File: config.mk
export PLATFORM = asap7
export DESIGN_NAME = display_scan_flat
export DESIGN_NICKNAME = d
export VERILOG_FILES = /design/src/rtl/display_pkg.sv /design/src/rtl/display_if.sv /design/src/rtl/seg7_decode.sv /design/src/rtl/display_scan.sv /design/src/flat_wrapper.sv
export SDC_FILE = /design/constraint.sdc
export NUM_CORES = 1
export LEC_CHECK = 0
export BUFFER_PORTS_ARGS = -buffer_cell BUFx4_ASAP7_75t_R
export CORE_UTILIZATION = 52
export CORNER = TC
export DETAILED_ROUTE_END_ITERATION = 10
export PLACE_DENSITY = 0.83
export SYNTH_ARGS = -nofsm -noshare
export SYNTH_HDL_FRONTEND = slang
export SYNTH_SLANG_ARGS = --single-unit
File: constraint.sdc
# times in ps, capacitances in fF
create_clock -name clk -period 450 [get_ports clk]
set_input_delay 67.5 -clock clk [delete_from_list [all_inputs] [get_ports clk]]
set_output_delay 67.5 -clock clk [all_outputs]
set_load 0.5 [all_outputs]
File: src/rtl/display_pkg.sv
// Shared constants for seven-segment display stages: glyphs and slot encodings.
package display_pkg;

  // Scan slot of the 4-digit display; S_IDLE is the permanently dark position.
  typedef enum logic [1:0] {
    S_UNITS = 2'd0,
    S_TENS  = 2'd1,
    S_HUND  = 2'd2,
    S_IDLE  = 2'd3
  } slot_t;

  // Active-low segment patterns, bit order {g,f,e,d,c,b,a}.
  localparam logic [6:0] SEG_0    = 7'b1000000;
  localparam logic [6:0] SEG_1    = 7'b1111001;
  localparam logic [6:0] SEG_2    = 7'b0100100;
  localparam logic [6:0] SEG_3    = 7'b0110000;
  localparam logic [6:0] SEG_4    = 7'b0011001;
  localparam logic [6:0] SEG_5    = 7'b0010010;
  localparam logic [6:0] SEG_6    = 7'b0000010;
  localparam logic [6:0] SEG_7    = 7'b1111000;
  localparam logic [6:0] SEG_8    = 7'b0000000;
  localparam logic [6:0] SEG_9    = 7'b0010000;
  localparam logic [6:0] SEG_DASH = 7'b0111111;
  localparam logic [6:0] SEG_OFF  = 7'b1111111;

  // Active-low digit enables with every digit dark.
  localparam logic [3:0] AN_OFF = 4'b1111;

endpackage

File: src/rtl/display_if.sv
// Display bus: BCD word in from the converter, scanned digit drive out.
interface display_if;
  logic [9:0] bcd;
  logic       blank_lz;
  logic [3:0] an;
  logic [6:0] seg;
  logic       dp;
  logic       frame;

  modport master (output bcd, blank_lz, input an, seg, dp, frame);
  modport slave  (input bcd, blank_lz, output an, seg, dp, frame);
endinterface

File: src/rtl/seg7_decode.sv
// Combinational 4-bit value to active-low seven-segment glyph; 10..15 show a dash.
module seg7_decode
  import display_pkg::*;
(
  input  logic [3:0] value,
  output logic [6:0] seg
);

  // Standard digit glyphs, anything out of decimal range becomes a dash.
  always_comb begin
    case (value)
      4'd0:    seg = SEG_0;
      4'd1:    seg = SEG_1;
      4'd2:    seg = SEG_2;
      4'd3:    seg = SEG_3;
      4'd4:    seg = SEG_4;
      4'd5:    seg = SEG_5;
      4'd6:    seg = SEG_6;
      4'd7:    seg = SEG_7;
      4'd8:    seg = SEG_8;
      4'd9:    seg = SEG_9;
      default: seg = SEG_DASH;
    endcase
  end

endmodule

File: src/rtl/display_scan.sv
// Four-digit time-multiplexed seven-segment scanner with a per-frame snapshot of
// the BCD word, optional leading-zero blanking and a permanently dark fourth digit.
module display_scan
  import display_pkg::*;
#(
  parameter int REFRESH_DIV = 100000
) (
  input  logic      clk,
  input  logic      rst_n,
  display_if.slave  bus
);

  localparam int              CNT_W    = $clog2(REFRESH_DIV);
  localparam logic [CNT_W-1:0] CNT_LAST = CNT_W'(REFRESH_DIV - 1);

  logic [CNT_W-1:0] count;
  logic             tick;
  logic             tick_d;
  logic             load;
  slot_t            idx;
  slot_t            idx_next;
  logic [9:0]       snap_bcd;
  logic             snap_lz;
  logic [3:0]       digit;
  logic [6:0]       glyph;
  logic             hund_zero;
  logic             tens_zero;
  logic [3:0]       an_next;
  logic [6:0]       seg_next;
  logic [3:0]       an_reg;
  logic [6:0]       seg_reg;

  assign tick = (count == CNT_LAST);
  // The snapshot loads on the tick that wraps the idle slot back to units.
  assign load = tick && (idx == S_IDLE);

  // Prescaler: one tick every REFRESH_DIV cycles.
  always_ff @(posedge clk or negedge rst_n) begin
    if (!rst_n)    count <= '0;
    else if (tick) count <= '0;
    else           count <= count + 1'b1;
  end

  // Slot state register plus a delayed tick so outputs follow the slot by one cycle.
  always_ff @(posedge clk or negedge rst_n) begin
    if (!rst_n) begin
      idx    <= S_UNITS;
      tick_d <= 1'b0;
    end else begin
      idx    <= idx_next;
      tick_d <= tick;
    end
  end

  // Next slot: step through units, tens, hundreds, idle on every tick.
  always_comb begin
    idx_next = idx;
    if (tick) begin
      case (idx)
        S_UNITS: idx_next = S_TENS;
        S_TENS:  idx_next = S_HUND;
        S_HUND:  idx_next = S_IDLE;
        default: idx_next = S_UNITS;
      endcase
    end
  end

  // Frame snapshot so a digit update never tears across slots.
  always_ff @(posedge clk or negedge rst_n) begin
    if (!rst_n) begin
      snap_bcd <= '0;
      snap_lz  <= 1'b0;
    end else if (load) begin
      snap_bcd <= bus.bcd;
      snap_lz  <= bus.blank_lz;
    end
  end

  // Digit select for the shared decoder; hundreds value 3 is forced to a dash code.
  always_comb begin
    digit = snap_bcd[3:0];
    case (idx)
      S_TENS:  digit = snap_bcd[7:4];
      S_HUND:  digit = (snap_bcd[9:8] == 2'd3) ? 4'hF : {2'b00, snap_bcd[9:8]};
      default: digit = snap_bcd[3:0];
    endcase
  end

  seg7_decode u_decode (
    .value (digit),
    .seg   (glyph)
  );

  // Dash digits are nonzero, so they never trigger blanking of themselves or lower digits.
  assign hund_zero = (snap_bcd[9:8] == 2'd0);
  assign tens_zero = (snap_bcd[7:4] == 4'd0);

  // Output decode per slot, including leading-zero blanking.
  always_comb begin
    an_next  = AN_OFF;
    seg_next = SEG_OFF;
    case (idx)
      S_UNITS: begin
        an_next  = 4'b1110;
        seg_next = glyph;
      end
      S_TENS: begin
        if (!(snap_lz && hund_zero && tens_zero)) begin
          an_next  = 4'b1101;
          seg_next = glyph;
        end
      end
      S_HUND: begin
        if (!(snap_lz && hund_zero)) begin
          an_next  = 4'b1011;
          seg_next = glyph;
        end
      end
      default: ;
    endcase
  end

  // Enables and segments load together, one cycle after the slot advances.
  always_ff @(posedge clk or negedge rst_n) begin
    if (!rst_n) begin
      an_reg  <= AN_OFF;
      seg_reg <= SEG_OFF;
    end else if (tick_d) begin
      an_reg  <= an_next;
      seg_reg <= seg_next;
    end
  end

  assign bus.an    = an_reg;
  assign bus.seg   = seg_reg;
  assign bus.dp    = 1'b1;
  assign bus.frame = load;

endmodule

File: src/flat_wrapper.sv
// flat-port wrapper written by rule: the top's interface ports become plain ports
module display_scan_flat import display_pkg::*;
#(
  parameter int REFRESH_DIV = 100000
)
  (clk, rst_n, bus_bcd, bus_blank_lz, bus_an, bus_seg, bus_dp, bus_frame);
  display_if bus_i ();
  input  logic clk;
  input  logic rst_n;
  input wire logic [$bits(bus_i.bcd)-1:0] bus_bcd;
  input wire logic [$bits(bus_i.blank_lz)-1:0] bus_blank_lz;
  output wire logic [$bits(bus_i.an)-1:0] bus_an;
  output wire logic [$bits(bus_i.seg)-1:0] bus_seg;
  output wire logic [$bits(bus_i.dp)-1:0] bus_dp;
  output wire logic [$bits(bus_i.frame)-1:0] bus_frame;
  assign bus_i.bcd = bus_bcd;
  assign bus_i.blank_lz = bus_blank_lz;
  assign bus_an = bus_i.an;
  assign bus_seg = bus_i.seg;
  assign bus_dp = bus_i.dp;
  assign bus_frame = bus_i.frame;
  display_scan #(.REFRESH_DIV(REFRESH_DIV)) u_core (.clk(clk), .rst_n(rst_n), .bus(bus_i));
endmodule
==> metrics list, run 1 <==
- Result of the run: completed
- Tot GR Track Use: approximately 6.4%
- Leaving out fill and tap cells, the most frequent cells in the layout are TIEHIx1, DFFASRHQNx1, BUFx4.
* Cells after synthesis: between 150 and 200
- Mapped Avg Cell Area: approximately 0.16 um2
- In this run, post-CTS hold repair placed 0 buffers.
- Number of global-route vias before repair: approximately 1.7k
* Critical Path Max Stage Delay: 81 ps
* Maximum VDD drop: ~1.1 mV
- Across all register-to-register paths, the minimum setup slack is just over 90 ps.
* Number of antenna diodes: 0
* CTS clock-pin slew for the worst setup and hold paths: 35 ps
* Static leakage power: roughly 28 nW
- Kind of start point of the critical path: register
* Buffer levels on the longest clock path: 2
- The final critical path takes up 79.7% of the cycle.
* Detailed Route WL: 443 um
* Std cell rows: 28
- Chip Height: approximately 9.7 um
* Pin slew with the least headroom to its limit: approximately 180 ps
- DR vias: ~1.9k
- Before antenna repair, the detailed router went through 3 iterations.
- Max_cap viols: 0
- Clock network latency to the later pin of the worst-skew pair: between 50 and 60 ps
- Number of hold violations in the final report: 0
- At the worst endpoint, the required time is roughly 500 ps.
- For this run, the top clock speed supported by timing is ~2800 MHz.
* Global-route wire length before repair: between 700 and 800 um
- Most frequent standard cell in the layout excluding fill and tap cells: TIEHIx1
- The initial utilization of the core area, before any placement, comes to ~53%.
- Minimum clock period after layout: between 300 and 400 ps
- Utilization after layout: between 60% and 70%
- Power comes to 120 uW.
* Number of resized instances in the post-cts repair step: 0
- Cells with a size suffix above 1 make up a little under a third of the layout.
- TritonCTS built the clock tree.
- Worst reg2reg path endpoint: u_core.snap_bcd[3]
- The critical path is of the reg -> reg type.
- At the worst endpoint, the arrival time is 394 ps.
- Sink Count: 41
- Headroom to the max-slew limit came out at 43.6%.
- Via-per-instance ratio: 6.01
- After global routing the overflow that remains totals 0.
- CP most frequent cell: NAND2x1
- Final #Nets: between 200 and 300
- Synth-to-Final Area Change: 18.6%
- Number of clock buffers inserted by TritonCTS: 5
- Count of yosys warnings during synthesis: 1
* Post-CTS setup buffer count: 0
* Initial detailed-routing violation count: 37
* Post-DR wirelength/cell: 1.41 um
- In this run, distinct cell masters in the synthesized netlist total 26.
* Detail Route Antenna Nets: 0
- Final slew viol count: 0
* Root buffer selected by CTS: BUFx2
- Core Region: roughly 58 um2
* DRC: 0
- Setup violations remaining at the end of the flow were counted as 0.
- In this run the count of I/O pins placed on the die edge is 26.
- The tightest min-delay check is of the in -> async type.
- The worst register-to-register path begins at u_core.count[0].
* CTS HTree Levels: 2
* Number of buffer and inverter stages on the critical path: 1
- The congestion estimate from routability-driven global placement came to 0.523.
- Cell at the slowest stage of the critical path: DFFASRHQNx1
- Cell Pwr Density: 3300 nW/um2
- Unrepaired setup endpoints after global routing: no
* Setup Total Neg Slack: 0 ps
- Clock skew after layout: between 5 and 6 ps
* Maximum fanout count along the critical path: 21
* Cell Area, Synth: approximately 31 um2
- CP cell instances: OR5x1, INVx1, AND4x1, NAND2x1, NAND2x1, OA21x2
- Max reg flops: 17
- STA classifies the critical path endpoint as a register.
- Horizontal die dimension: between 9 and 10 um
* Post-DP HPWL: 332 um
* Yosys reg bits: between 40 and 50
- R2R depth: 6
* Overall die area: 93.5 um2
- Port buffering added 23 buffers.
* Sequential-to-total area share from yosys stat: around half
- Maximum number of pins on one net before global-route repair: between 40 and 50
- Cell class contributing the biggest share of worst-path delay: simple AND/OR/NAND/NOR gates
-- cells by family (layout without fill, tap and decap cells) --
kind of cell           Yosys count  count (layout)  share of synthesized area (%)
AO/OA/AOI/OAI                   44              44                           16.4
buffers and inverters           31              51                           5.39
AND/OR/NAND/NOR                 64              64                           18.8
other                            1              43                          0.143
flip-flops                      41              41                           50.8
XOR/XNOR                        16              16                           8.39
-- synthesized netlist by cell type --
cell type,instances,share of area (%)
BUFx2,10,2.4
AND3x1,9,2.6
XNOR2x2,6,3.1
OR3x1,13,3.7
AOI21x1,1,0.38
INVx1,21,3.0
OR5x1,2,0.76
OAI21x1,5,1.9
AND2x2,5,1.4
OR2x2,7,2.0
AO32x1,1,0.38
OA22x2,1,0.48
AOI221x1,1,0.67
AND5x1,1,0.38
OA21x2,15,5.0
AND4x1,3,1.0
NAND2x1,14,4.0
OR4x1,2,0.67
OA211x2,4,1.5
AO221x1,7,3.3
TIEHIx1,1,0.14
NOR2x1,8,2.3
DFFASRHQNx1,41,51
XOR2x2,10,5.2
AO21x1,8,2.3
AOI22x1,1,0.48
-- worst max path at each step --
| stage | slack [ps] | end | depth (start not counted) | from |
|---|---|---|---|---|
| 6_report | 91 | u_core.snap_bcd[3] | 6 | u_core.count[0] |
| 5_1_grt | 79 | u_core.snap_bcd[2] | 6 | u_core.count[0] |
| 4_1_cts | 93 | u_core.snap_bcd[3] | 6 | u_core.count[1] |
| 3_5_place_dp | 98 | u_core.snap_bcd[3] | 6 | u_core.count[0] |
| 3_3_place_gp | 104 | u_core.snap_bcd[7] | 6 | u_core.count[0] |
| 2_1_floorplan | 127 | u_core.count[13] | 5 | u_core.count[0] |
-- where the power goes --
group,leakage (nW),internal (mW),switching (mW),total [mW]
clock network,0.648,0.0210,0.0313,0.0523
registers,5.96,0.0600,0,0.0600
logic,21.7,0.00241,0.00490,0.00733
total,28.3,0.0833,0.0362,0.120
-- per-stage QoR --
| stage | cells | worst slack [ps] | area [um2] | hold WS, ps |
|---|---|---|---|---|
| 3_5_place_dp | 308 | 98.4 | 35.7 | 57.8 |
| 2_1_floorplan | 239 | 127 | 32.4 | 40.8 |
| 4_1_cts | 315 | 93.3 | 36.3 | 27.0 |
| 6_report | 315 | 91.5 | 36.3 | 24.3 |
| 5_1_grt | 315 | 79.1 | 36.3 | 26.1 |
| 3_3_place_gp | 308 | 104 | 35.7 | 57.7 |
-- layout make-up --
type                       count  area [um2]
multi-input combinational    124        13.4
sequential                    41        15.5
fill                         281        21.3
timing repair buffer          23        2.35
inverter                      21       0.919
tie                           43        1.88
clock buffer                   7       0.612
tap                           56        1.63
-- per-layer routing --
layer	track usage [%]	routed length [um]
M2	14.8	182
M3	12.0	210
M4	1.81	36
M5	2.65	13
M6	0	0
M7	0	0
-- worst reg2reg max path, stage by stage (launching register included) --
cell and delay [ps]:
DFFASRHQNx1 81, OR5x1 65, INVx1 23, AND4x1 47, NAND2x1 65, NAND2x1 36
OA21x2 26
Note: power is estimated with default switching activity, not from simulation.
==> run 2, diff against run 1 <==
- ABC_AREA: not set -> 1
- PLACE_DENSITY: 0.83 -> 0.85
- clock period: 450 -> 326 ps (I/O delays scaled with it)
==> metrics list, run 2 <==
- Root buffer selected by CTS: BUFx2
* CTS HTree Levels: 2
* Pin slew with the least headroom to its limit: roughly 110 ps
- The filler cells instantiated in the layout total 352.
* Most frequent cells in the layout: NOR2x1, TIEHIx1, DFFASRHQNx1
- WS Path Type: reg -> out
- Data arrives at the worst endpoint at ~270 ps.
- The final hold violation count was 0.
- Fmax achieved: approximately 3200 MHz
- TritonCTS clock tree: done
* Sequential-to-total area share from yosys stat: a little over two fifths
- At the worst endpoint, the required time is ~280 ps.
* Hold buffer count at CTS: 0
- The first global-routing pass estimated a little under 1000 um of wire.
- Type of element capturing the critical path: primary output
* Yosys reg bits: approximately 40
- In this run the vertical extent of the chip is between 10 and 15 um.
* Hold_ws: between 4 and 5 ps
* Number of clock buffers inserted by TritonCTS: 5
- Biggest area contributors in the synthesized netlist: DFFASRHQNx1, NOR2x1, AOI21x1
- For this run, the post-layout net count is between 300 and 400.
* Inst Count DP: around 380
- The final critical path takes up a little over nine tenths of the cycle.
- Non-Filler Cell Area, Final: 43.5 um2
* Global placer's final weighted congestion: roughly 0.56
- The final number of max-transition violations was 0.
- In this run, the number of DRC markers left after iteration 0 of detailed routing was 48.
- Clock tree synthesis found a total of between 40 and 50 sinks.
- In this run the cell area measured after placement is 41.4 um2.
* Unrepaired setup endpoints after global routing: no
- Slew headroom: 66.8%
- The number of global-route vias before repair is 2224.
* Fraction of synthesized cell area taken by the top area cell type: a little over two fifths
- In the synthesized netlist the dominant register cell turns out to be DFFASRHQNx1.
- Fraction of final layout cells with drive strength greater than 1: 27.0%
* Number of antenna diodes: 0
- For the final routed database, the setup TNS stands at 0 ps.
* Cells after synthesis: between 200 and 300
- Ranked by instance count, the synthesized netlist is headed by NOR2x1, DFFASRHQNx1, INVx1.
* Count of yosys warnings during synthesis: 1
* Via-per-instance ratio: just under 6
* Final number of setup-violating endpoints: 0
- For this run, the detailed router's first-pass iteration total came to 3.
* Core Region: roughly 67 um2
* Cell at the slowest stage of the critical path: DFFASRHQNx1
* CP most frequent cell: AND2x2
* Maximum VDD drop: about 1.3 mV
* Global-route congestion overflow total: 0
- Place WS: around 20 ps
- Yosys instantiated no cell more often than NOR2x1.
- In this design, the stage delay of the slowest critical-path cell is slightly above 80 ps.
- The library cell used most frequently in the layout, excluding fill and tap cells, is NOR2x1.
- Synth-to-Final Area Change: 20.9%
- Share of flip-flops with an asynchronous set or reset: 100%
- The final route contains around 2.3k vias.
- Kind of start point of the critical path: register
- CP cell instances: AND3x1, AND2x2, NAND3x2, INVx2, AND2x2, BUFx4
- Summed over all layers, the routed wires come to 557 um.
- Global routing consumed, over all layers together, about 6.8% of the routing resources.
- Cell Pwr Density: roughly 4600 nW/um2
- Registers take about 16 um2.
- Initial cell density of the core: roughly 54%
- Type of the worst min-delay path: in -> async
- IO Pins: 26
- Mapped Avg Cell Area: roughly 0.14 um2
- Filler-free cell count of the finished design: 397
- Leading area contributor after synthesis: DFFASRHQNx1
- Static leakage power: 33.4 nW
- Clock latency on the worst-skew pair, taken at its later pin, is 55 ps.
- In the final layout, the multi-input gates occupy ~18 um2.
- Max_cap viols: 0
* Std cell rows: 30
* Maximum fanout count along the critical path: 4
* Post-DP HPWL: 425 um
- Synthesis instantiated 32 different standard cells from the library.
- Result of the run: completed
- DRC: 0
- Port Buf Inserts: 23
- Setup slack closes at about 11 ps.
- After synthesis the cells add up to approximately 36 um2.
* Minimum clock period after layout: ~310 ps
- The register with the most flip-flops in the layout has 17 of them.
* CTS clock-pin slew for the worst setup and hold paths: about 38 ps
- From left edge to right edge, the die measures 10.3 um.
* Buffer levels on the longest clock path: 2
* Post-DR wirelength/cell: roughly 1.4 um
- Once detail routing completed, the nets flagged for antenna violations numbered 0.
* Clock skew after layout: roughly 6 ps
* Overall die area: around 110 um2
* Maximum number of pins on one net before global-route repair: 42
==> run 2: final timing paths <==
kind | from | endpoint | slack, ps | cells past startpoint
max | u_core.count[11] | bus_frame | 11 | 6
min | rst_n | u_core.count[13] | 4 | 1
max in group asynchronous | rst_n | u_core.bus.an[1] | 257 | 1
max reg2reg | u_core.count[1] | u_core.snap_bcd[3] | 18 | 9
min in group clk | bus_bcd[6] | u_core.snap_bcd[6] | 14 | 3
min reg2reg | u_core.bus.an[1] | u_core.bus.an[1] | 54 | 1
==> run 2: cell type report <==
class	count	share of cell area, %
Sequential cell	41	35.7
Multi-Input combinational cell	165	41.4
Timing Repair Buffer	38	8.41
Clock inverter	1	0.168
Tie cell	43	4.32
Clock buffer	7	1.41
Tap cell	60	4.02
Inverter	42	4.52
==> run 2: metal layers <==
metal  share of wire (%)  routed length [um]  vias to the layer above  GRT usage, %
M1                     -                   -                      920             -
M2                    39                 218                     1286          15.3
M3                    52                 288                       97          13.8
M4                   6.8                  38                       14          2.10
M5                   2.0                  11                        0          1.67
M6                     0                   0                        0             0
M7                     0                   0                        -             0
==> run 2: critical path: cells and delay by family, from the launching register on <==
kind,cells,cell delay (ps)
buffers and inverters,2,36
AND/OR/NAND/NOR,4,92
flip-flops,1,82
==> run 2: report_power, final <==
part | internal (mW) | switching [mW]
registers | 0.0946 | 0.00179
clock network | 0.0301 | 0.0477
logic | 0.00876 | 0.0160
==> run 2: logic make-up after synthesis <==
family	count (synthesis)	share of synthesized area [%]
and+or+nand+nor	101	27.6
AOI/OAI and AO/OA	55	17.7
buffers and inverters	50	7.41
DFF	41	43.2
xor gates and xnor gates	9	4.05
other	1	0.122
==> run 2: repair_timing <==
| action | in CTS | in global routing |
|---|---|---|
| setup endpoints to repair | 1 | 1 |
| setup buffers | 8 | 4 |
| endpoints found under the hold margin | 0 | 0 |
| resized for setup | 2 | 3 |
| pin swaps | 2 | 0 |
==> run 2: through the flow <==
step                      utilization [%]  power (mW)
after floorplan                         -       0.116
after global placement               61.9       0.124
after detailed placement             61.9       0.125
after CTS                            64.2       0.201
after global routing                 65.0       0.205
final                                65.0       0.199
==> run 3, diff against run 2 <==
- REMOVE_ABC_BUFFERS: not set -> 1
==> metrics list, run 3 (synthesis results as in run 2) <==
- In this run the vertical extent of the chip is around 10 um.
- The number of clock buffers added by TritonCTS is 5.
- At the placement stage, the worst setup path has a slack of ~23 ps.
* Buffer levels on the longest clock path: 2
* Global-route congestion overflow total: 0
- Combined area of the multi-input logic cells: 17.9 um2
- Clock skew after layout: around 5.5 ps
- The floorplan step defined a die boundary enclosing 106 um2.
* Filler-free cell count of the finished design: approximately 400
- Setup slack on the critical path of the routed design comes to about 14 ps.
* Number of antenna diodes: 0
* Post-DP HPWL: 408 um
- Utilization after layout: ~65%
- Power spread over the standard cell area amounts to slightly below 5000 nW/um2.
- Port Buf Inserts: 23
* Most frequent cells in the layout: NOR2x1, TIEHIx1, DFFASRHQNx1
- Hold_ws: 4.73 ps
* Fmax achieved: about 3200 MHz
- Via-per-instance ratio: a little under 6
- Setup Total Neg Slack: 0 ps
- Final slew viol count: 0
- Dividing the detail-routed wire length by the instance count gives about 1.3 um.
- For this run, the post-layout net count is about 350.
* DR vias: around 2.3k
* Number of fill cells: 365
- Global placer's final weighted congestion: 0.522
* Number of global-route vias before repair: between 2k and 2.5k
- Maximum VDD drop: between 1.5 and 2 mV
* Max_cap viols: 0
* Area taken by flip-flops and latches: ~16 um2
- Crit path arrival time: around 260 ps
* Maximum fanout count along the critical path: 3
- Once the floorplan was initialized, standard cells occupied approximately 54% of the core.
- Clock tree synthesis selected as its root buffer the cell BUFx2.
* CTS HTree Levels: 2
- Core Region: ~67 um2
* TritonCTS clock tree: done
- Pre-Repair DR Iteration Count: 3
- Minimum clock period after layout: between 300 and 400 ps
* Slew headroom: between 60 and 70%
- For the pin with the worst max-slew slack, the measured transition is 108 ps.
- The flow ran to the end, and the final reports show no timing, DRC or antenna violations.
* Global-route wire length before repair: 954 um
- The post-route netlist has 27.1% of its cells at a drive strength greater than 1.
- The setup path with the least slack is of type reg -> out.
* DRC: 0
- IO Pins: 26
- Horizontal die dimension: 10.3 um
- Final Power: about 210 uW
- Clock-pin slew was measured on the worst setup and hold paths at 39 ps.
- The final critical path takes up roughly 96% of the cycle.
- Maximum number of pins on one net before global-route repair: 42
- Worst-case register-to-register setup slack: about 18 ps
- Setup repair after global routing left no endpoint under its margin.
* Cell area reported after detailed placement: approximately 42 um2
* Std cell rows: 30
* Most frequent standard cell in the layout excluding fill and tap cells: NOR2x1
- Detail Route Antenna Nets: 0
- Global routing consumed, over all layers together, ~6.6% of the routing resources.
- Setup violations remaining at the end of the flow were counted as 0.
* Sink Count: between 40 and 50
* Initial detailed-routing violation count: between 40 and 50
- The area growth from synthesis to layout is 21.6%.
* Clock network latency to the later pin of the worst-skew pair: between 50 and 60 ps
- Type of the worst min-delay path: in -> async
* Type of element capturing the critical path: primary output
- Number of hold violations in the final report: 0
* Max reg flops: 17
- Kind of start point of the critical path: register
- Inst Count DP: roughly 380
- Detailed Route WL: around 530 um
- Non-Filler Cell Area, Final: roughly 44 um2
* Static leakage power: between 30 and 40 nW
- Worst EP required: 277 ps
## run 3: repair_timing
action | CTS | global route
resized for setup | 4 | 1
pin swaps | 2 | 2
hold buffers | 0 | 0
setup buffers | 6 | 7
endpoints found under the setup margin | 1 | 1
gates cloned | 0 | 0
## run 3: critical path: stages (launching register included)
cell and delay (ps):
DFFASRHQNx1 70, INVx1 21, AND5x1 51, NAND3x2 16, INVx2 10, AND2x2 21
BUFx4f 17
## run 3: final timing paths
| path | from | endpoint | cells past startpoint |
|---|---|---|---|
| setup / recovery | u_core.count[7] | bus_frame | 6 |
| hold reg to reg | u_core.bus.an[1] | u_core.bus.an[1] | 1 |
| setup reg to reg | u_core.idx[0] | u_core.bus.seg[6] | 7 |
| max in group asynchronous | rst_n | u_core.bus.an[2] | 1 |
| min in group clk | bus_bcd[2] | u_core.snap_bcd[2] | 3 |
| hold / removal | rst_n | u_core.snap_bcd[5] | 1 |
## run 3: metal layers
metal / track usage, % / wire, um / up-vias
M1: - / - / 925
M2: 16.1 / 223 / 1273
M3: 12.8 / 262 / 93
M4: 1.53 / 35 / 15
M5: 1.95 / 13 / 0
M6: 0 / 0 / 0
M7: 0 / 0 / -
## run 3: layout make-up
class / instances / share of cell area [%]
tap: 60 / 4.00
clock buffer: 7 / 1.77
timing repair buffer: 40 / 8.80
clock inverter: 1 / 0.200
tie: 43 / 4.30
multi-input combinational: 165 / 41.0
sequential: 41 / 35.5
inverter: 42 / 4.47
## run 3: report_power, final
| part | switching (mW) | leakage [nW] | internal (mW) |
|---|---|---|---|
| logic | 0.0161 | 26.6 | 0.00877 |
| clock network | 0.0497 | 1.06 | 0.0427 |
| registers | 0.00172 | 6.41 | 0.0945 |
